File: config.mk
export PLATFORM = asap7
export DESIGN_NAME = tx_arbiter
export DESIGN_NICKNAME = d
export VERILOG_FILES = /design/src/rtl/tx_arbiter_pkg.sv /design/src/rtl/tx_arbiter_rr_picker.sv /design/src/rtl/tx_arbiter.sv
export SDC_FILE = /design/constraint.sdc
export NUM_CORES = 1
export LEC_CHECK = 0
export ABC_AREA = 1
export BUFFER_PORTS_ARGS = -buffer_cell BUFx4_ASAP7_75t_R
export CAP_MARGIN = 20
export CORE_MARGIN = 2
export CORE_UTILIZATION = 58
export CORNER = TC
export CTS_BUF_LIST = BUFx4_ASAP7_75t_R BUFx8_ASAP7_75t_R
export CTS_CLUSTER_DIAMETER = 20
export DETAILED_ROUTE_END_ITERATION = 16
export HOLD_SLACK_MARGIN = 6.0
export PLACE_DENSITY = 0.93
export SLEW_MARGIN = 20
export SYNTH_ARGS = -nofsm -noshare
export SYNTH_HDL_FRONTEND = slang
export SYNTH_SLANG_ARGS = --single-unit
File: constraint.sdc
# times in ps, capacitances in fF
create_clock -name clk_i -period 310 [get_ports clk_i]
set_input_delay 0 -clock clk_i [delete_from_list [all_inputs] [get_ports clk_i]]
set_output_delay 0 -clock clk_i [all_outputs]
set_load 1 [all_outputs]
File: src/rtl/tx_arbiter_pkg.sv
// Shared definitions for the TX arbiter: port count, port index type and FSM states.
package tx_arbiter_pkg;

    localparam int NUM_PORTS = 4;

    typedef logic [1:0] port_idx_t;

    typedef enum logic [1:0] {
        ST_IDLE = 2'd0,
        ST_XFER = 2'd1,
        ST_GAP  = 2'd2
    } state_e;

endpackage

File: src/rtl/tx_arbiter_rr_picker.sv
// Round-robin priority picker: first set mask bit at or after the pointer, wrapping 3->0.
module rr_picker
    import tx_arbiter_pkg::*;
(
    input  logic [NUM_PORTS-1:0] mask_i,
    input  port_idx_t            ptr_i,
    output logic [NUM_PORTS-1:0] grant_o,
    output port_idx_t            idx_o,
    output logic                 any_o
);

    port_idx_t k;

    always_comb begin
        grant_o = '0;
        idx_o   = '0;
        any_o   = 1'b0;
        k       = '0;
        for (int i = 0; i < NUM_PORTS; i++) begin
            k = ptr_i + port_idx_t'(i);
            if (!any_o && mask_i[k]) begin
                any_o      = 1'b1;
                grant_o[k] = 1'b1;
                idx_o      = k;
            end
        end
    end

endmodule

File: src/rtl/tx_arbiter.sv
// Per-TX-port frame arbiter: round-robin grant over RX queues, inter-frame gap.
// Optional stall watchdog enabled by defining TX_ARBITER_TIMEOUT_EN.
module tx_arbiter
    import tx_arbiter_pkg::*;
#(
    parameter int P_PORT_ID    = 0,
    parameter int P_GAP_CYCLES = 1,
    parameter int P_TIMEOUT    = 255
) (
    input  logic       clk_i,
    input  logic       rstn_i,
    input  logic [3:0] req_i,
    input  logic [3:0] valid_i,
    input  logic [3:0] last_i,
    output logic [3:0] grant_o,
    output logic [1:0] sel_o,
    output logic       tx_ctrl_o,
    output logic       busy_o,
    output logic       timeout_o
);

    state_e     state_q;
    logic [3:0] grant_q;
    port_idx_t  sel_q;
    port_idx_t  ptr_q;
    logic [3:0] gap_cnt_q;

    logic [3:0] req_mask;
    logic [3:0] pick_gnt;
    port_idx_t  pick_idx;
    logic       pick_any;
    logic       in_xfer;
    logic       byte_vld;
    logic       byte_last;
    logic       wdog_fire;
    logic       frame_end;

    // A port never forwards its own RX queue back out.
    assign req_mask = req_i & ~(4'b0001 << P_PORT_ID);

    rr_picker u_picker (
        .mask_i  (req_mask),
        .ptr_i   (ptr_q),
        .grant_o (pick_gnt),
        .idx_o   (pick_idx),
        .any_o   (pick_any)
    );

    assign in_xfer   = (state_q == ST_XFER);
    assign byte_vld  = in_xfer & valid_i[sel_q];
    assign byte_last = byte_vld & last_i[sel_q];
    assign frame_end = byte_last | wdog_fire;

    always_ff @(posedge clk_i or negedge rstn_i) begin
        if (!rstn_i) begin
            state_q   <= ST_IDLE;
            grant_q   <= '0;
            sel_q     <= '0;
            ptr_q     <= port_idx_t'(P_PORT_ID + 1);
            gap_cnt_q <= '0;
        end else begin
            case (state_q)
                ST_IDLE: begin
                    if (pick_any) begin
                        grant_q <= pick_gnt;
                        sel_q   <= pick_idx;
                        state_q <= ST_XFER;
                    end
                end
                ST_XFER: begin
                    if (frame_end) begin
                        grant_q <= '0;
                        ptr_q   <= sel_q + 2'd1;
                        if (P_GAP_CYCLES > 0) begin
                            state_q   <= ST_GAP;
                            gap_cnt_q <= 4'(P_GAP_CYCLES - 1);
                        end else begin
                            state_q <= ST_IDLE;
                        end
                    end
                end
                ST_GAP: begin
                    if (gap_cnt_q == 4'd0) begin
                        state_q <= ST_IDLE;
                    end else begin
                        gap_cnt_q <= gap_cnt_q - 4'd1;
                    end
                end
                default: state_q <= ST_IDLE;
            endcase
        end
    end

`ifdef TX_ARBITER_TIMEOUT_EN
    localparam int WD_W = (P_TIMEOUT > 1) ? $clog2(P_TIMEOUT + 1) : 1;

    logic [WD_W-1:0] stall_cnt_q;
    logic            timeout_q;

    // Counts consecutive stalled XFER cycles; any byte from the owner restarts it.
    assign wdog_fire = in_xfer & ~valid_i[sel_q] & (stall_cnt_q == WD_W'(P_TIMEOUT - 1));

    always_ff @(posedge clk_i or negedge rstn_i) begin
        if (!rstn_i) begin
            stall_cnt_q <= '0;
            timeout_q   <= 1'b0;
        end else begin
            timeout_q <= wdog_fire;
            if (!in_xfer || byte_vld || wdog_fire) begin
                stall_cnt_q <= '0;
            end else begin
                stall_cnt_q <= stall_cnt_q + 1'b1;
            end
        end
    end

    assign timeout_o = timeout_q;
`else
    logic unused_timeout_cfg;

    assign unused_timeout_cfg = ^(32'(P_TIMEOUT));
    assign wdog_fire          = 1'b0;
    assign timeout_o          = 1'b0;
`endif

    assign grant_o   = grant_q;
    assign sel_o     = sel_q;
    assign tx_ctrl_o = byte_vld;
    assign busy_o    = in_xfer;

endmodule
File: asap7_excerpts/config.mk
# From asap7/config.mk (excerpt)
# The design's config.mk overrides what is set with ?=.
export DONT_USE_CELLS          = *x1p*_ASAP7* *xp*_ASAP7*
export DONT_USE_CELLS          += SDF* ICG*
export PLACE_DENSITY ?= 0.60
export MIN_ROUTING_LAYER       ?= M2
export MIN_CLK_ROUTING_LAYER   ?= M4
export MAX_ROUTING_LAYER       ?= M7
File: asap7_excerpts/tech.lef
# From asap7/lef/asap7_tech_1x_201209.lef (excerpt)
LAYER M1
  TYPE ROUTING ;
  DIRECTION VERTICAL ;
  PITCH 0.036 ;
  WIDTH 0.018 ;
END M1
LAYER M2
  TYPE ROUTING ;
  DIRECTION HORIZONTAL ;
  WIDTH 0.018 ;
  PITCH 0.045 0.036 ;
END M2
LAYER M3
  TYPE ROUTING ;
  DIRECTION VERTICAL ;
  PITCH 0.036 ;
  WIDTH 0.018 ;
END M3
LAYER M4
  TYPE ROUTING ;
  DIRECTION HORIZONTAL ;
  PITCH 0.048 ;
  WIDTH 0.024 ;
END M4
LAYER M5
  TYPE ROUTING ;
  DIRECTION VERTICAL ;
  PITCH 0.048 ;
  WIDTH 0.024 ;
END M5
LAYER M6
  TYPE ROUTING ;
  DIRECTION HORIZONTAL ;
  PITCH 0.064 ;
  WIDTH 0.032 ;
END M6
LAYER M7
  TYPE ROUTING ;
  DIRECTION VERTICAL ;
  PITCH 0.064 ;
  WIDTH 0.032 ;
  TYPE ROUTING ;
  DIRECTION VERTICAL ;
END M7
# From asap7/lef/asap7sc7p5t_28_R_1x_220121a.lef (excerpt)
SITE asap7sc7p5t
  CLASS CORE ;
  SIZE 0.054 BY 0.270 ;
END asap7sc7p5t
File: asap7_excerpts/setRC.tcl
# From asap7/setRC.tcl (excerpt)
# Resistance in kohm and capacitance in fF, per um of wire. Final timing uses extracted values instead.
set_layer_rc -layer M2 -resistance 4.62311E-02 -capacitance 1.84542E-01
set_layer_rc -layer M3 -resistance 3.63251E-02 -capacitance 1.53955E-01
set_layer_rc -layer M4 -resistance 2.03083E-02 -capacitance 1.89434E-01
set_layer_rc -layer M5 -resistance 1.93005E-02 -capacitance 1.71593E-01
set_layer_rc -layer M6 -resistance 1.18619E-02 -capacitance 1.76146E-01
set_layer_rc -layer M7 -resistance 1.25311E-02 -capacitance 1.47030E-01
set_wire_rc -signal -resistance 3.23151E-02 -capacitance 1.73323E-01
set_wire_rc -clock -resistance 5.13971E-02 -capacitance 1.44549E-01
File: asap7_excerpts/cells.lib
/* Parts of the Liberty data used for synthesis and timing (excerpt, values as in the source). It
   holds, for a selection of cell families, the type with the most total area after synthesis (run
   1). It also covers part of the worst setup path after synthesis (run 1). Some of that path's arcs
   have their delay table, in full. The other tables are samples, cut to their first index points.
   Units and nominal conditions, the same in each file, are given once. Other cells, attributes and
   tables are omitted. */
/* asap7/lib/NLDM/asap7sc7p5t_INVBUF_RVT_TT_nldm_220122.lib.gz */
library (asap7sc7p5t_INVBUF_RVT_TT_nldm_211120) {
  delay_model : table_lookup;
  capacitive_load_unit (1,ff);
  leakage_power_unit : "1pW";
  time_unit : "1ps";
  voltage_unit : "1V";
  nom_temperature : 25;
  nom_voltage : 0.7;
  operating_conditions (PVT_0P7V_25C) {
    process : 1;
    temperature : 25;
    voltage : 0.7;
  }
  lu_table_template (delay_template_7x7_x1) {
    variable_1 : input_net_transition;
    variable_2 : total_output_net_capacitance;
  }
  cell (BUFx6f_ASAP7_75t_R) {
    area : 0.1458;
    pin (Y) {
      direction : output;
      function : "A";
      timing () {
        related_pin : "A";
        timing_sense : positive_unate;
        timing_type : combinational;
        cell_fall (delay_template_7x7_x1) {
          index_1 ("5, 10, 20, 40, 80, 160, 320");
          index_2 ("2.88, 5.76, 11.52, 23.04, 46.08, 92.16, 184.32");
          values ( \
            "15.8558, 18.1043, 21.8641, 28.5753, 41.4033, 66.7055, 117.228", \
            "17.6858, 19.9362, 23.7036, 30.4251, 43.2495, 68.5685, 119.083", \
            "21.2604, 23.4789, 27.2467, 33.9522, 46.7578, 72.028, 122.543", \
            "27.2737, 29.6023, 33.501, 40.2615, 53.0502, 78.4474, 128.971", \
            "35.5785, 38.1133, 42.1747, 49.1103, 61.9839, 87.2891, 137.748", \
            "46.8189, 49.6562, 54.0969, 61.3466, 74.2953, 99.6163, 150.213", \
            "62.2754, 65.5446, 70.569, 78.3292, 91.6669, 116.761, 167" \
          );
        }
      }
    }
    pin (A) {
      direction : input;
      capacitance : 1.20287;
      rise_capacitance : 1.20169;
      fall_capacitance : 1.20287;
    }
  }
  cell (INVx2_ASAP7_75t_R) {
    area : 0.05832;
    pin (Y) {
      direction : output;
      function : "!A";
      timing () {
        related_pin : "A";
        timing_sense : negative_unate;
        timing_type : combinational;
        cell_rise (delay_template_7x7_x1) {
          index_1 ("5, 10, 20, 40, 80, 160, 320");
          index_2 ("1.44, 2.88, 5.76, 11.52, 23.04, 46.08, 92.16");
          values ( \
            "6.49347, 9.41474, 15.2047, 26.5584, 49.3146, 94.8683, 185.85", \
            "8.27935, 11.1874, 16.9408, 28.3718, 51.0889, 96.5722, 187.521", \
            "11.0707, 14.8192, 20.7805, 32.1129, 54.7735, 100.292, 191.147", \
            "14.8689, 20.0835, 27.8112, 39.6002, 62.1793, 107.58, 198.812", \
            "20.0249, 27.2426, 38.1003, 53.869, 77.4781, 122.866, 213.88", \
            "27.0267, 36.9854, 52.263, 74.0819, 105.708, 153.744, 243.782", \
            "36.7686, 50.5268, 71.2707, 101.886, 145.512, 209.626, 305.512" \
          );
        }
      }
    }
    pin (A) {
      direction : input;
      capacitance : 1.19281;
      rise_capacitance : 1.19281;
      fall_capacitance : 1.19161;
    }
  }
}
/* asap7/lib/NLDM/asap7sc7p5t_OA_RVT_TT_nldm_211120.lib.gz */
library (asap7sc7p5t_OA_RVT_TT_nldm_211120) {
  power_lut_template (power_template_7x7_x1) {
    variable_1 : input_transition_time;
    variable_2 : total_output_net_capacitance;
  }
  cell (OAI21x1_ASAP7_75t_R) {
    area : 0.11664;
    leakage_power () {
      value : 140.085;
    }
    pin (Y) {
      direction : output;
      function : "(!A1 * !A2) + (!B)";
      internal_power () {
        related_pin : "B";
        when : "(!A1 * A2)";
        rise_power (power_template_7x7_x1) {
          index_1 ("5, 10, 20");
          index_2 ("0.72, 1.44");
          values ( \
            "0.340016, 0.343668", \
            "0.330112, 0.336726", \
            "0.325808, 0.327741" \
          );
        }
      }
    }
    pin (A1) {
      direction : input;
      capacitance : 1.1124;
      rise_capacitance : 1.1124;
      fall_capacitance : 1.09705;
    }
    pin (A2) {
      direction : input;
      capacitance : 0.952497;
      rise_capacitance : 0.952497;
      fall_capacitance : 0.952422;
    }
    pin (B) {
      direction : input;
      capacitance : 1.25069;
      rise_capacitance : 1.24855;
      fall_capacitance : 1.25069;
    }
  }
}
/* asap7/lib/NLDM/asap7sc7p5t_SEQ_RVT_TT_nldm_220123.lib */
library (asap7sc7p5t_SEQ_RVT_TT_nldm_220123) {
  power_lut_template (passive_power_template_7x1) {
    variable_1 : input_transition_time;
  }
  cell (DFFASRHQNx1_ASAP7_75t_R) {
    area : 0.37908;
    leakage_power () {
      value : 288.555;
    }
    pin (QN) {
      direction : output;
      function : "IQN";
    }
    pin (CLK) {
      direction : input;
      capacitance : 0.462899;
      rise_capacitance : 0.462899;
      fall_capacitance : 0.461096;
      internal_power () {
        when : "(!D * !RESETN * !SETN * !QN)";
        rise_power (passive_power_template_7x1) {
          index_1 ("5, 10, 20");
          values ( \
            "0.267014, 0.264108, 0.259228" \
          );
        }
      }
    }
    pin (D) {
      direction : input;
      capacitance : 0.561679;
      rise_capacitance : 0.561679;
      fall_capacitance : 0.558755;
    }
    pin (RESETN) {
      direction : input;
      capacitance : 0.73979;
      rise_capacitance : 0.73979;
      fall_capacitance : 0.737324;
    }
    pin (SETN) {
      direction : input;
      capacitance : 1.07945;
      rise_capacitance : 1.07724;
      fall_capacitance : 1.07945;
    }
    ff (IQN,IQNN) {
      clear : "!SETN";
      clocked_on : "CLK";
      next_state : "!D";
      preset : "!RESETN";
    }
  }
}
/* asap7/lib/NLDM/asap7sc7p5t_SIMPLE_RVT_TT_nldm_211120.lib.gz */
library (asap7sc7p5t_SIMPLE_RVT_TT_nldm_211120) {
  lu_table_template (delay_template_7x7_x1) {
    variable_1 : input_net_transition;
    variable_2 : total_output_net_capacitance;
  }
  cell (NAND2x1_ASAP7_75t_R) {
    area : 0.08748;
    leakage_power () {
      value : 91.2355;
    }
    pin (Y) {
      direction : output;
      function : "(!A) + (!B)";
      timing () {
        related_pin : "A";
        timing_sense : negative_unate;
        timing_type : combinational;
        cell_rise (delay_template_7x7_x1) {
          index_1 ("5, 10, 20, 40, 80, 160, 320");
          index_2 ("0.72, 1.44, 2.88, 5.76, 11.52, 23.04, 46.08");
          values ( \
            "10.3771, 13.3413, 19.1228, 30.5845, 53.379, 98.8811, 189.833", \
            "12.0925, 15.154, 20.9162, 32.3863, 55.2153, 100.62, 191.583", \
            "15.7507, 18.7545, 24.5881, 36.0576, 58.8838, 104.254, 195.214", \
            "21.3315, 25.3203, 32.1452, 43.7216, 66.2966, 111.945, 202.613", \
            "29.1912, 34.8475, 43.9521, 58.3469, 81.6269, 126.7, 217.199", \
            "40.4332, 48.1528, 60.5689, 80.4883, 110.823, 157.212, 247.532", \
            "57.4361, 67.6185, 84.5849, 111.54, 153.242, 214.379, 309.309" \
          );
        }
      }
    }
    pin (A) {
      direction : input;
      capacitance : 0.990183;
      rise_capacitance : 0.990183;
      fall_capacitance : 0.953971;
    }
    pin (B) {
      direction : input;
      capacitance : 0.990331;
      rise_capacitance : 0.988843;
      fall_capacitance : 0.990331;
    }
  }
  cell (NOR2x1_ASAP7_75t_R) {
    area : 0.08748;
    leakage_power () {
      value : 82.0628;
    }
    pin (Y) {
      direction : output;
      function : "(!A * !B)";
    }
    pin (A) {
      direction : input;
      capacitance : 1.00136;
      rise_capacitance : 0.963743;
      fall_capacitance : 1.00136;
    }
    pin (B) {
      direction : input;
      capacitance : 1.01718;
      rise_capacitance : 1.01718;
      fall_capacitance : 1.01471;
    }
  }
}
# Word level (Yosys, flattened, before mapping)
# Cells that the tools add are included.
[totals]
regBits = 14
latch_bits = 0
ramBits = 0
mem_bits_ro = 0
input_bits = 14
output_inout_bits = 9
n_memories = 0
[op_classes]
addsub = 5
multipliers = 0
div = 0
n_lt_le_gt_ge = 9
eq_ne = 6
shift = 0
n_mux = 41
bitwise_logic = 5
n_reduce_logical = 19
[ops]
columns = ["cell", "count"]
rows = [
  ["$mux 4", 7],
  ["$pmux 4 s2", 2],
  ["$lt 2x3->1 const B", 5],
  ["$mux 1", 14],
  ["$mux 2", 7],
  ["$bmux 1 s2", 6],
  ["$or 4x4->4", 3],
  ["$reduce_and 3->1", 3],
  ["$demux 1 s2", 4],
  ["$ge 2x1->1 const B", 4],
  ["$logic_and 1x1->1", 7],
  ["$ne 2x2->1 const B", 3],
  ["$pmux 2 s3", 1],
  ["$add 2x1->2 const B", 2],
  ["$add 2x2->2 const B", 2],
  ["$logic_not 4->1", 1],
  ["$reduce_and 2->1", 2],
  ["$reduce_bool 2->1", 2],
  ["$sub 4x1->4 const B", 1],
  ["$logic_not 1->1", 3],
  ["$and 1x1->1", 2],
  ["$eq 2x1->1 const B", 1],
  ["$eq 2x2->1 const B", 1],
  ["$logic_not 2->1", 1],
  ["$ne 2x1->1 const B", 1],
]

# Logic depth before layout (Yosys ltp)
# Gate-level depths: netlist (run 1).
[logic_depth]
ltp_word = 14
depth_mapped = 10

# By module
# Synthesis (run 1) repeated with hierarchy kept, for this count alone.
[hier_totals]
cells_unflattened = 182
hier_area_um2 = 22.716
[modules_own_cells]
columns = ["module", "n_inst", "cells_per_inst", "area_each_um2"]
rows = [
  ["tx_arbiter", 1, 105, 13.953],
  ["rr_picker", 1, 77, 8.763],
]

# Least setup slack after synthesis (run 1)
# OpenSTA, ideal clock, no wires.
[synth_path]
path_type = "flip-flop to flip-flop"
from = "register ptr_q[1]"
to = "register grant_q[2], in the netlist grant_o[2]"
setup_time_ps = 23.4
arrival_time_ps = 239.8
required_ps = 286.6
slack_ps = 46.8
stages_incl_launch_ff = 9
n_path_buf = 1
synth_period_minus_slack_ps = 263.2
cell_sequence = "DFFASRHQNx1 > BUFx6f > INVx2 > OAI21x1 > OAI21x1 > NOR3x1 > AOI21x1 > OAI21x1 > NAND2x1"
[synth_via]
elab_chain_len = 14
word_cells_on_any_way = 52
cone_classes = "add/sub: 3; order compare: 8; eq/ne: 1; mux: 26; bitwise: 3; reduce/logical: 11"
[synth_rtl]
columns = ["element", "line_no", "rtl"]
rows = [
  ["start: declaration", "tx_arbiter.sv:25", "port_idx_t ptr_q;"],
  ["start signal: assignment", "tx_arbiter.sv:59", "ptr_q <= port_idx_t'(P_PORT_ID + 1);"],
  ["start signal: assignment", "tx_arbiter.sv:73", "ptr_q <= sel_q + 2'd1;"],
  ["parallel branches: the longest is 14 deep, another holds $lt 2x3->1", "--", ""],
  ["end signal: assignment", "tx_arbiter.sv:65", "grant_q <= pick_gnt;"],
  ["end: declaration", "tx_arbiter.sv:23", "logic [3:0] grant_q;"],
]
# Several ways; the timed one is not identified. The select of a mux whose other input is x is not followed.
# A chain may end at the register's enable or synchronous reset.

# Final worst setup path (run 1)
[layout_path]
from = "register ptr_q[0]"
to = "register sel_q[1], in the netlist sel_o[1]"
[layout_via]
elab_chain_len = 13
word_cells_on_any_way = 26
cone_classes = "add/sub: 3; mux: 16; reduce/logical: 7"
[layout_rtl]
columns = ["element", "line_no", "rtl"]
rows = [
  ["parallel branches: the longest is 13 deep, another holds $add 2x1->2", "--", ""],
  ["end signal: assignment", "tx_arbiter.sv:66", "sel_q <= pick_idx;"],
  ["end: declaration", "tx_arbiter.sv:24", "port_idx_t sel_q;"],
]
# Several ways; the timed one is not identified. The select of a mux whose other input is x is not followed.

# Cells and area after synthesis (run 1), for the excerpt's cell types
[synth_cells_by_type]
columns = ["lib_cell", "count", "total_area_um2"]
rows = [
  ["DFFASRHQNx1", 13, 4.928],
  ["OAI21x1", 17, 1.983],
  ["NAND2x1", 16, 1.400],
  ["NOR2x1", 11, 0.962],
  ["BUFx6f", 3, 0.437],
  ["INVx2", 2, 0.117],
  ["types not in the excerpt (27)", 73, 7.188],
  ["all cells", 135, 17.015],
]

# Slew, load and delay along the worst setup path after synthesis (run 1)
# OpenSTA, ideal clock, no wires.
[synth_path_start]
path_type = "flip-flop to flip-flop"
launch_clock_arrival_ps = 0.0
[synth_arcs]
columns = ["lib_cell", "arc", "edge_in_out", "input_slew_ps", "fanout", "load_fF", "cell_delay_ps"]
rows = [
  ["DFFASRHQNx1", "CLK -> QN", "rise -> fall", 0.0, 2, 2.12, 60.7],
  ["BUFx6f", "A -> Y", "fall -> fall", 32.7, 10, 9.07, 29.6],
  ["INVx2", "A -> Y", "fall -> rise", 15.6, 4, 3.31, 14.1],
  ["OAI21x1", "B -> Y", "rise -> fall", 17.9, 3, 2.67, 18.0],
  ["OAI21x1", "A2 -> Y", "fall -> rise", 23.7, 3, 3.30, 25.5],
  ["NOR3x1", "B -> Y", "rise -> fall", 37.2, 2, 1.92, 25.0],
  ["AOI21x1", "A2 -> Y", "fall -> rise", 27.6, 5, 5.04, 33.2],
  ["OAI21x1", "B -> Y", "rise -> fall", 51.2, 1, 0.95, 18.5],
  ["NAND2x1", "A -> Y", "fall -> rise", 20.4, 1, 0.56, 15.2],
]
[synth_capture]
arrival_time_ps = 239.8
required_ps = 286.6
slack_ps = 46.8

==> results of run 1 <==
[per-stage QoR]
| stage | total power, mW | hold WS (ps) | util |
|---|---|---|---|
| 2_1_floorplan | 0.374 | -26.7 | - |
| 3_3_place_gp | 0.400 | 5.48 | 0.725 |
| 3_5_place_dp | 0.410 | 5.96 | 0.725 |
| 4_1_cts | 0.451 | 12.8 | 0.750 |
| 5_1_grt | 0.469 | 14.6 | 0.750 |
| 6_report | 0.449 | 12.8 | 0.750 |
[final cells by class]
type,count,area [sq um],share of cell area
inverters,23,1.21,0.0588
tie cells,15,0.656,0.0319
multi-input cells,88,9.68,0.471
well taps,38,1.11,0.0539
repair buffers,27,2.58,0.125
flip-flops and latches,13,4.93,0.240
clock buffers,4,0.408,0.0198
[power by group]
group,internal [mW],switching (mW)
Combinational,0.122,0.190
Clock,0.0231,0.0165
Sequential,0.0756,0.0212
[worst reg2reg max path, stage by stage (launching register included)]
cell and delay (ps):
DFFASRHQNx1_ASAP7_75t_R 76, BUFx3_ASAP7_75t_R 42, NAND2x1_ASAP7_75t_R 23, NAND2x1_ASAP7_75t_R 15
AO22x2_ASAP7_75t_R 35, INVx1_ASAP7_75t_R 14, AOI21x1_ASAP7_75t_R 26, NAND2x1_ASAP7_75t_R 26
AND2x2_ASAP7_75t_R 24
[sequential cells by signal (all words and copies together), names as in the netlist]
signal and flops:
sel_o 2, state_q 2, gap_cnt_q 4, ptr_q 2, grant_o 3
[layout by cell type (no fill, tap or decap)]
cell type and count:
NOR2x2_ASAP7_75t_R 1, NAND3x1_ASAP7_75t_R 6, INVx2_ASAP7_75t_R 2, OR5x1_ASAP7_75t_R 2
NAND2x1_ASAP7_75t_R 16, OAI22x1_ASAP7_75t_R 2, OR3x1_ASAP7_75t_R 2, AOI21x1_ASAP7_75t_R 7
OA21x2_ASAP7_75t_R 2, OAI21x1_ASAP7_75t_R 17, OR4x1_ASAP7_75t_R 1, XOR2x2_ASAP7_75t_R 2
DFFASRHQNx1_ASAP7_75t_R 13, TIEHIx1_ASAP7_75t_R 13, BUFx3_ASAP7_75t_R 4, OR2x2_ASAP7_75t_R 1
INVx11_ASAP7_75t_R 1, AND2x2_ASAP7_75t_R 3, TIELOx1_ASAP7_75t_R 2, AND5x1_ASAP7_75t_R 1
NAND2x2_ASAP7_75t_R 2, BUFx4_ASAP7_75t_R 23, AO21x1_ASAP7_75t_R 6, INVx3_ASAP7_75t_R 1
NOR2x1_ASAP7_75t_R 11, AOI22x1_ASAP7_75t_R 1, BUFx2_ASAP7_75t_R 4, INVx1_ASAP7_75t_R 19
NOR3x1_ASAP7_75t_R 1, AO22x2_ASAP7_75t_R 1, AND3x1_ASAP7_75t_R 2, AOI211x1_ASAP7_75t_R 1
[cell families (layout without fill, tap and decap cells)]
group,count (synthesis),in the layout,share of synthesized area
flops,13,13,0.290
other cells,2,15,0.00514
buf+inv,32,54,0.136
simple gates,49,49,0.298
xor+xnor,2,2,0.0189
compound gates,37,37,0.252
[synthesized netlist by cell type, types with 2 or more instances]
| cell | count | share of area |
|---|---|---|
| INVx1_ASAP7_75t_R | 19 | 0.049 |
| OAI21x1_ASAP7_75t_R | 17 | 0.12 |
| NAND2x1_ASAP7_75t_R | 16 | 0.082 |
| DFFASRHQNx1_ASAP7_75t_R | 13 | 0.29 |
| NOR2x1_ASAP7_75t_R | 11 | 0.057 |
| AOI21x1_ASAP7_75t_R | 7 | 0.048 |
| AO21x1_ASAP7_75t_R | 6 | 0.031 |
| NAND3x1_ASAP7_75t_R | 6 | 0.057 |
| BUFx2_ASAP7_75t_R | 4 | 0.017 |
| AND2x2_ASAP7_75t_R | 3 | 0.015 |
| BUFx6f_ASAP7_75t_R | 3 | 0.026 |
| AND3x1_ASAP7_75t_R | 2 | 0.010 |
| INVx2_ASAP7_75t_R | 2 | 0.0069 |
| NAND2x2_ASAP7_75t_R | 2 | 0.017 |
| OA21x2_ASAP7_75t_R | 2 | 0.012 |
| OAI22x1_ASAP7_75t_R | 2 | 0.017 |
| OR3x1_ASAP7_75t_R | 2 | 0.010 |
| OR5x1_ASAP7_75t_R | 2 | 0.014 |
| XOR2x2_ASAP7_75t_R | 2 | 0.019 |
[worst min-delay path by stage]
stage | from | endpoint | slack, ps | depth (start not counted)
detailed placement | rstn_i | gap_cnt_q[2]$_DFFE_PN0P_ | 6 | 1
finish | req_i[3] | grant_o[3]$_DFFE_PN0P_ | 13 | 4
floorplan | rstn_i | ptr_q[0]$_DFFE_PN1P_ | -27 | 0
global route | req_i[3] | grant_o[3]$_DFFE_PN0P_ | 15 | 4
CTS | req_i[3] | grant_o[3]$_DFFE_PN0P_ | 13 | 4
global placement | rstn_i | gap_cnt_q[2]$_DFFE_PN0P_ | 5 | 1
[layer usage]
metal	part of all wire	GRT usage
M5	0.030	0.0139
M3	0.50	0.0986
M7	0	0
M6	0	0
M2	0.36	0.109
M4	0.10	0.0156
[what timing repair did]
item | 4_1_cts | 5_1_grt
hold endpoints to repair | 13 | 0
hold buffers | 4 | 0
setup endpoints to repair | 0 | 0
==> impl_summary.md, run 1 <==
Run status
The run finished with clean final reports.

Yosys
The number of distinct library cells after synthesis is 33. The post-synthesis instance total is 135. The synthesis-stage register bit count is 13. Counting flops with an async set or reset pin after synthesis yields a share of 1.00. The dominant register cell in the synthesized netlist is DFFASRHQNx1_ASAP7_75t_R. A synthesized cell averages 0.126 sq um. The post-synthesis instance area is 17.0 sq um. For this run, the number of Yosys warnings is 1. For this run, the register share of the synthesized area comes to 0.290.

Routing
The wire length on M2 is 122 microns. After detailed routing, the number of vias per cell comes to 6.06. The first detailed-routing pass ran for 4 iterations. The count of unresolved DRC violations after routing is 0.

The count of nets left with antenna violations once routing finished came out at 0. Detailed routing placed a total of 35 microns of wire on M4. In this run, the number of DRC markers left after iteration 0 of detailed routing was 28.

The average detailed-routed wire length per instance is roughly 1.6 microns. The routed length on M3 is between 150 and 200 microns. The detailed router placed between 1000 and 1500 vias in this run. The final layout contains routed wiring with a total length of 335 microns.

Clocking
The total CTS buffers is 3. After clock tree synthesis, the repair step resized 0 gates. After clock tree synthesis, the clock-pin slew on the worst setup and hold paths is 18 ps. The clock drives 13 sinks. Clock latency on the worst-skew pair, taken at its later pin, is 49 ps.

The number of post-CTS setup repair buffers is 0. The CTS tree is done. The CTS H-tree depth is 1.

The clock root buffer master is BUFx4_ASAP7_75t_R. Counting along the longest clock path gives a buffer depth of 2.

Placed design
In this run the cell area measured after placement is ~20 sq um. The HPWL after detailed placement is 276 microns. The count of placed standard cells including taps is 200. The worst setup slack after placement is 17.9 ps. The global placement routability congestion is approximately 0.51.

The count of buffers from port buffering is 19.

Final layout
The finished cells cover between 20 and 25 sq um. The number of diodes is 0. The total of fill cells in the finished design is around 140. The ratio of cells with drive above 1 in the final layout is 0.276. The area growth from synthesis to layout is 20.9%.

At the end of the flow, the number of nets in the layout was approximately 190. The post-route non-filler standard cell count is 208.

Floorplan
The total core area is 27.4 sq um. For this configuration, the core starts out at a cell density of 0.620. The die covers 88.7 sq um. The site row count is 19.

The chip height is 9.42 microns. The die is 9.42 microns wide. 23 I/O pins were placed.

Worst setup path
Counting cells, the worst reg-to-reg path comes to 8. STA classifies the critical path startpoint as a flop. The critical path starts at ptr_q[0]$_DFFE_PN1P_.

For the worst setup path, the data required time is ~340 ps. In this run the worst path has a maximum fanout of 12. The worst path buffer plus inverter count is 2.

The worst setup path is captured at a flop. Grouping stages by cell kind, the critical path spends the most delay in simple AND/OR/NAND/NOR gates. The number of logic stages on the critical path including buffering is 8. Among the stages of the critical path, the cell type that occurs most often is NAND2x1_ASAP7_75t_R. The delay of the slowest cell on the worst path is approximately 76 ps.

In this run the critical register-to-register path is launched from ptr_q[0]$_DFFE_PN1P_. For the worst setup path, the data arrival time is 331 ps. Walking the worst path, the cells encountered are BUFx3, NAND2x1, NAND2x1, AO22x2, INVx1, AOI21x1, NAND2x1, AND2x2.

The destination of the worst register-to-register timing path is sel_o[1]$_DFFE_PN0P_. For flop-to-flop paths, the worst setup slack is 14 ps. The path type of the worst setup path is flop to flop.

For this design, the slowest cell found on the critical path is DFFASRHQNx1_ASAP7_75t_R. Following the worst setup path forward leads to its endpoint at sel_o[1]$_DFFE_PN0P_.

Global routing
Across every metal layer, demand over resource in global routing totals 0.0491. Entering global routing, the biggest net connects 14 pins. The number of global-route vias before repair is between 1000 and 1500. The first global-routing pass estimated 573 microns of wire. The sum of overflow across all layers after global routing is 0.

Timing
Setup slack on the critical path of the routed design comes to 13.9 ps. The final critical-path share of the clock period is 0.955. The final count of hold timing violations is 0.

The max-slew violation count is 0. The worst clock skew is ~2.3 ps. Setup violations remaining at the end of the flow were counted as 0. The final critical path time including I/O delays and setup is ~300 ps. Based on the critical path, the design can be clocked at up to 3380 MHz. Setup repair after global routing left no endpoint under its margin. The total negative slack is 0 ps. At the pin with the least slew margin, the transition time is 70.4 ps. The worst pin sits at a relative slew slack of 0.780.

Power and ir drop
For this design the ratio of total power to cell area is 21800 nW/um^2. The maximum resistive drop on vdd is 11200 uV. The reported leakage power is 13.8 nW.

Job
The number of max-capacitance violations reported is 0.

Hold path
The worst hold-check path type is input port to flop.
No activity file was read; power rests on OpenSTA's default activity.
==> run 2, diff against run 1 <==
--- a/config.mk
+++ b/config.mk
@@ -5,11 +5,11 @@
 export SDC_FILE = /design/constraint.sdc
 export NUM_CORES = 1
 export LEC_CHECK = 0
-export ABC_AREA = 1
+export ABC_AREA = 0
 export BUFFER_PORTS_ARGS = -buffer_cell BUFx4_ASAP7_75t_R
 export CAP_MARGIN = 20
 export CORE_MARGIN = 2
-export CORE_UTILIZATION = 58
+export CORE_UTILIZATION = 55
 export CORNER = TC
 export CTS_BUF_LIST = BUFx4_ASAP7_75t_R BUFx8_ASAP7_75t_R
 export CTS_CLUSTER_DIAMETER = 20
==> impl_summary.md, run 2 <==
Clocking
The clock slew seen by the registers of the worst setup and hold paths is 18 ps. The total CTS buffers is 3. CTS built an H-tree with a depth of 1.

The count of clock tree sinks is 13. The CTS tree is done. The clock insertion delay at the later pin of the skew report is 49 ps. The clock root buffer master is BUFx4_ASAP7_75t_R. The number of post-CTS setup repair buffers is 0.

No sink is reached through more buffers than the 2 on the longest clock path.

Routing
The number of routed nets with antenna violations is 0. For this block, the routed nets add up to ~250 microns of wire. Across all layers, the routed design uses 927 vias. The count of unresolved DRC violations after routing is 0. The detailed router finished its first iteration with 15 violations. After detailed routing, the average wire length per cell comes to 1.59 microns.

The first TritonRoute pass finished after 4 iterations. The average vias per placed instance is 5.79.

Global routing
Entering global routing, the biggest net connects 14 pins. The sum of overflow across all layers after global routing is 0. The global-route wire length before repair is 412 microns. The number of global-route vias before repair came to 895. For this run, the total global-route usage over all layers was measured as 0.0421.

Floorplan
Measured along the x axis, the die boundary spans 8.61 microns. The chip height is approximately 8.6 microns. Row generation in the floorplan step produced 16 rows. The number of top-level pins is 23. The initial cell density of the core is 0.597. The die covers 74.1 sq um. The total core area is 19.6 sq um.

Placed design
The wire-length estimate of the detail-placed layout is 194 microns. The count of buffers from port buffering is 19. Timing analysis after detailed placement gives a worst setup slack of 41.3 ps.

At the end of routability-driven placement, the weighted congestion stood at 0.503.

Worst setup path
The startpoint class of the critical path is a flop. The worst setup path is captured at a flop. The critical path in this run is classified as flop to flop. STA puts the critical path data required time at 342 ps. The highest net fanout along the worst path is 10.

The critical path arrival is slightly above 300 ps.

Yosys
The synthesis-stage register bit count is 13. For this run, the number of Yosys warnings is 1. The number of distinct library cells after synthesis is 25.

After synthesis, the mean cell area works out to 0.131 sq um. After synthesis, the largest family of logic cells by area is compound AO/OA/AOI/OAI gates. Summed over all instances, the cell type with the most area after synthesis is DFFASRHQNx1_ASAP7_75t_R. In the synthesized netlist, the cells that appear most often are 13 x DFFASRHQNx1_ASAP7_75t_R, 13 x INVx1_ASAP7_75t_R, 11 x AO21x1_ASAP7_75t_R, 6 x NAND2x1_ASAP7_75t_R, 6 x NOR2x1_ASAP7_75t_R.

The share of synthesized area in the top cell type comes to 0.421. The post-synthesis compound-gate area fraction is 0.259. The share of the synthesized netlist area taken by xor and xnor gates is 0.0137. The adder-cell share of the synthesized area is 0.

In the synthesized netlist the dominant register cell turns out to be DFFASRHQNx1_ASAP7_75t_R. Of the total synthesized cell area, the portion taken by AND, OR, NAND and NOR gates is 0.201. The async set-reset flop share out of synthesis is 1.00. Counting every instance in the synthesized netlist gives 89. The post-synthesis instance area is 11.7 sq um.

The proportion of synthesized chip area in sequential cells is 0.421. By area the synthesized netlist is led by DFFASRHQNx1_ASAP7_75t_R 42%, AO21x1_ASAP7_75t_R 8.2%, AOI21x1_ASAP7_75t_R 5.0%, INVx1_ASAP7_75t_R 4.9%, NAND2x1_ASAP7_75t_R 4.5%.

Timing
In the finished design, the share of the clock period the worst path needs comes to 0.888. For the final database, setup skew stands at ~1.8 ps. Setup violations remaining at the end of the flow were counted as 0. Based on the critical path, the design can be clocked at up to 3630 MHz. After routing, the total negative slack on setup checks comes to 0 ps. Headroom to the max-slew limit came out at 0.729. The max-slew violation count was 0. The final count of hold timing violations came to 0. The final critical path time including I/O delays and setup is 275 ps. The worst path meets setup with 34.8 ps of slack. The transition time of the tightest slew-check pin is between 80 and 90 ps. Setup repair after global routing left no endpoint under its margin.

Power and ir drop
In this run the power density over the cells is roughly 17000 nW/um^2. Across the VDD grid, the largest voltage drop is a little under 6000 uV. In this run the static leakage power is roughly 11 nW.

Final layout
Relative to the synthesized area, the layout overhead comes to 33.5%. The number of antenna diodes in the final layout is 0. Leaving out fill and tap cells, the most frequent cells in the layout are 23 x BUFx4_ASAP7_75t_R, 13 x INVx1_ASAP7_75t_R, 13 x DFFASRHQNx1_ASAP7_75t_R, 13 x TIEHIx1_ASAP7_75t_R, 11 x AO21x1_ASAP7_75t_R. Of the cells placed in the final design, the portion with a size suffix greater than 1 is 0.383. The number of nets at the end of the flow is approximately 140.

The register cell area after layout is 4.93 sq um. The multi-input combinational cell area is ~5.5 sq um. The register containing the most flip-flops in the final layout is gap_cnt_q. The most common cell after layout, fill and taps aside is BUFx4_ASAP7_75t_R.

The layout has 95 filler cells. The number of flip-flops under the largest register name is 4.

Job
The number of max-capacitance violations reported is 0.

Hold path
In this run the worst hold path is classified as input port to flop.

Run status
The run finished with clean final reports.
[run 2: cell types whose count changed in the layout (fill, tap and decap cells not counted), moves of 3 or more]
cell and change:
OA211x2_ASAP7_75t_R +3, INVx1_ASAP7_75t_R -6, NAND2x1_ASAP7_75t_R -10, NOR2x1_ASAP7_75t_R -5
NAND3x1_ASAP7_75t_R -6, AO21x1_ASAP7_75t_R +5, AND3x1_ASAP7_75t_R +3, BUFx3_ASAP7_75t_R -4
BUFx2_ASAP7_75t_R +3, OAI21x1_ASAP7_75t_R -15
[run 2: metal layers]
layer  global-route usage  wire length (microns)
M2                 0.0796                     84
M3                 0.0805                    122
M4                 0.0194                     31
M5                 0.0274                     15
M6                      0                      0
M7                      0                      0
[run 2: cell type report]
class / instances / area share
multi-input cells: 55 / 0.355
tie cells: 15 / 0.0420
clock buffers: 4 / 0.0261
well taps: 32 / 0.0598
inverters: 15 / 0.0448
repair buffers: 26 / 0.157
flip-flops and latches: 13 / 0.316
[run 2: logic make-up after synthesis]
kind of cell	after synthesis
flops	13
xor+xnor	1
compound gates	28
buf+inv	19
other cells	2
simple gates	26
[run 2: worst max-delay path: stages, from the launching register on]
cell and delay (ps):
DFFASRHQNx1_ASAP7_75t_R 93, AND2x2_ASAP7_75t_R 39, AO21x1_ASAP7_75t_R 23, AO22x2_ASAP7_75t_R 35, NAND2x2_ASAP7_75t_R 31, AND3x2_ASAP7_75t_R 35
[run 2: report_power, final]
group	switching [mW]	leakage (nW)	internal (mW)	total [mW]
sequential	0.0222	2.14	0.0646	0.0868
clock	0.0164	0.477	0.0231	0.0395
combinational	0.0644	8.82	0.0742	0.139
total	0.103	11.4	0.162	0.265
[run 2: repair_timing]
| item | 4_1_cts | 5_1_grt |
|---|---|---|
| hold buffers | 7 | 0 |
| hold endpoints to repair | 15 | 0 |
| gates resized for setup | 0 | 0 |
[run 2: final timing paths]
kind                                      start                       end  slack (ps)  depth (start not counted)
min reg2reg                ptr_q[0]$_DFFE_PN1P_      ptr_q[0]$_DFFE_PN1P_          71                          1
min in group asynchronous                rstn_i      sel_o[1]$_DFFE_PN0P_          20                          5
max reg2reg                sel_o[0]$_DFFE_PN0P_  gap_cnt_q[3]$_DFFE_PN0P_          35                          5
max                        sel_o[0]$_DFFE_PN0P_  gap_cnt_q[3]$_DFFE_PN0P_          35                          5
min                                    req_i[1]      sel_o[1]$_DFFE_PN0P_           8                          4
max in group asynchronous                rstn_i      ptr_q[0]$_DFFE_PN1P_         251                          5
[run 2: metrics by stage]
step | total power, mW | cells | hold WS, ps | utilization | cell area (sq um)
2_1_floorplan | 0.195 | 102 | -26.7 | - | 12.3
3_3_place_gp | 0.220 | 149 | 5.66 | 0.750 | 14.7
3_5_place_dp | 0.223 | 149 | 5.94 | 0.750 | 14.7
4_1_cts | 0.265 | 160 | 8.30 | 0.797 | 15.6
5_1_grt | 0.275 | 160 | 8.22 | 0.797 | 15.6
6_report | 0.265 | 160 | 8.40 | 0.797 | 15.6
==> run 3, diff against run 2 <==
--- a/config.mk
+++ b/config.mk
@@ -9,13 +9,12 @@
 export BUFFER_PORTS_ARGS = -buffer_cell BUFx4_ASAP7_75t_R
 export CAP_MARGIN = 20
 export CORE_MARGIN = 2
-export CORE_UTILIZATION = 55
+export CORE_UTILIZATION = 52
 export CORNER = TC
-export CTS_BUF_LIST = BUFx4_ASAP7_75t_R BUFx8_ASAP7_75t_R
 export CTS_CLUSTER_DIAMETER = 20
 export DETAILED_ROUTE_END_ITERATION = 16
 export HOLD_SLACK_MARGIN = 6.0
-export PLACE_DENSITY = 0.93
+export PLACE_DENSITY = 0.89
 export SLEW_MARGIN = 20
 export SYNTH_ARGS = -nofsm -noshare
 export SYNTH_HDL_FRONTEND = slang
==> impl_summary.md, run 3 (synthesis gave the netlist of run 2 again) <==
Routing
The detailed router put a total of approximately 76 microns of wire on M2. After detailed routing, the total wire length is 247 microns. The routed length on M3 is 120 microns. The via count is slightly above 900.

The number of routed nets with antenna violations is 0. Dividing the detail-routed via count by the number of cells gives 5.87. The first TritonRoute pass finished after 3 iterations. For this run, design rule violations remaining after detail routing come to 0.

The routed design uses 42 microns of M4 wire. The initial detailed-routing violation count is 23. The average detailed-routed wire length per instance is 1.55 microns.

Placed design
The global placement routability congestion is 0.503. Summed over all nets, the half-perimeter wirelength after detailed placement is 190 microns. The count of buffers from port buffering is 19.

Final layout
The ratio of cells with drive above 1 in the final layout is 0.378. The total of fill cells in the finished design is 99. Counting flops per register, the top entry is gap_cnt_q. The most common cell after layout, fill and taps aside is BUFx4_ASAP7_75t_R. The number of nets at the end of the flow is about 140.

In the layout the commonest cells are 19 x BUFx4_ASAP7_75t_R, 13 x INVx1_ASAP7_75t_R, 13 x DFFASRHQNx1_ASAP7_75t_R, 13 x TIEHIx1_ASAP7_75t_R, 11 x AO21x1_ASAP7_75t_R. The number of diodes is 0. The area growth from synthesis to layout is 31.9%. The register with the most flip-flops in the layout has 4 of them.

Worst setup path
The critical path arrival is 298 ps. The critical path is of the flop to flop type. The startpoint of the lowest-slack register-to-register path is sel_o[0]$_DFFE_PN0P_. The startpoint class of the critical path is a flop. The worst setup path is captured at a flop. The worst path required time is 334 ps. Tracing the worst setup path back leads to its startpoint at sel_o[0]$_DFFE_PN0P_. The highest net fanout along the worst path is 10.

Run status
The run finished with clean final reports.

Timing
The max-slew violation count came to 0. For the pin with the worst max-slew slack, the measured transition is 84.2 ps. Headroom to the max-slew limit came out at 0.737.

The final count of hold timing violations was 0. Of the available clock period, the critical path in the final layout requires 0.884. The highest attainable clock frequency is around 3600 MHz. On the final layout, the worst hold slack is 9.68 ps. Clock skew on the completed layout was measured at 3.17 ps.

The total negative slack is 0 ps. Setup repair after global routing left no endpoint under its margin. The worst path in the final design needs a cycle of 274 ps, including I/O delays and setup.

Setup violations remaining at the end of the flow were counted as 0.

Clocking
Hold repair after CTS inserted 5 buffers. Buffers added to address setup during post-CTS repair amount to 0. For the worst-skew pair, the clock arrives at the later sink with an insertion delay of 41 ps. The clock root buffer master is BUFx2_ASAP7_75t_R.

The clock slew seen by the registers of the worst setup and hold paths is 23 ps. The count of clock tree sinks is 13. The maximum count of clock buffers along a single path is 2.

The CTS tree is done. Counting the buffers created by CTS gives 3. The CTS H-tree depth is 1. The post-cts gate resize count is 0.

Hold path
The min-delay analysis places its worst path in the category input port to async pin.

Global routing
For this run the aggregate overflow at the end of global routing stands at 0. Entering global routing, the biggest net connects 14 pins. The global router's overall resource usage is 0.0414. The first global-routing pass estimated slightly above 400 microns of wire. The number of global-route vias before repair is just over 900.

Power and ir drop
In this run the static leakage power is 11.2 nW. The maximum resistive drop on vdd is 5820 uV. Dividing total power by cell area gives a power density of 16300 nW/um^2. The completed layout was analyzed and its total power is 252 uW.

Floorplan
The die area is 76.4 sq um. The site row count is 16. The floorplan step defined a core boundary enclosing approximately 20 sq um.

The overall die width is 8.74 microns. The initial utilization of the core area, before any placement, comes to 0.583. From bottom edge to top edge, the die measures 8.74 microns. 23 I/O pins were placed.

Job
The tool flagged a number of max-cap violations equal to 0.
run 3: cell types whose count changed in the layout (fill, tap and decap cells not counted), sizes merged:
cell	previous run	this run
BUF	30	29
run 3: layout make-up:
cell class	count	area [sq um]	share of cell area
Tie cell	15	0.656	0.0425
Timing Repair Buffer	25	2.38	0.154
Sequential cell	13	4.93	0.319
Inverter	15	0.700	0.0454
Clock buffer	4	0.292	0.0189
Multi-Input combinational cell	55	5.54	0.359
Tap cell	32	0.933	0.0605
run 3: final timing paths:
path	cells after the start	to	slack (ps)
max	5	gap_cnt_q[3]$_DFFE_PN0P_	36
min	4	sel_o[0]$_DFFE_PN0P_	10
max reg2reg	5	gap_cnt_q[3]$_DFFE_PN0P_	36
min reg2reg	1	ptr_q[0]$_DFFE_PN1P_	69
max in group asynchronous	4	ptr_q[0]$_DFFE_PN1P_	261
min in group clk_i	4	grant_o[3]$_DFFE_PN0P_	16
run 3: critical path, stage by stage, from the launching register on:
cell                     delay [ps]
DFFASRHQNx1_ASAP7_75t_R          94
AND2x2_ASAP7_75t_R               38
AO21x1_ASAP7_75t_R               22
AO22x2_ASAP7_75t_R               35
NAND2x2_ASAP7_75t_R              30
AND3x2_ASAP7_75t_R               35
run 3: routing by layer:
layer,track usage,vias to the layer above,share of wire
M1,-,353,-
M6,0,0,0
M4,0.0217,11,0.17
M3,0.0843,85,0.49
M5,0.0193,0,0.032
M2,0.0771,484,0.31
M7,0,-,0
run 3: metrics by stage:
step | worst slack (ps) | cells | util | cell area (sq um)
floorplan | 67.6 | 102 | - | 12.3
global placement | 45.8 | 149 | 0.733 | 14.7
finish | 36.0 | 159 | 0.769 | 15.4
CTS | 38.0 | 158 | 0.765 | 15.4
global route | 29.6 | 159 | 0.769 | 15.4
detailed placement | 42.6 | 149 | 0.733 | 14.7
run 3: power breakdown:
group          internal [mW]  total, mW  switching (mW)
logic                 0.0740      0.138          0.0640
registers             0.0644     0.0858          0.0213
clock network         0.0131     0.0284          0.0153
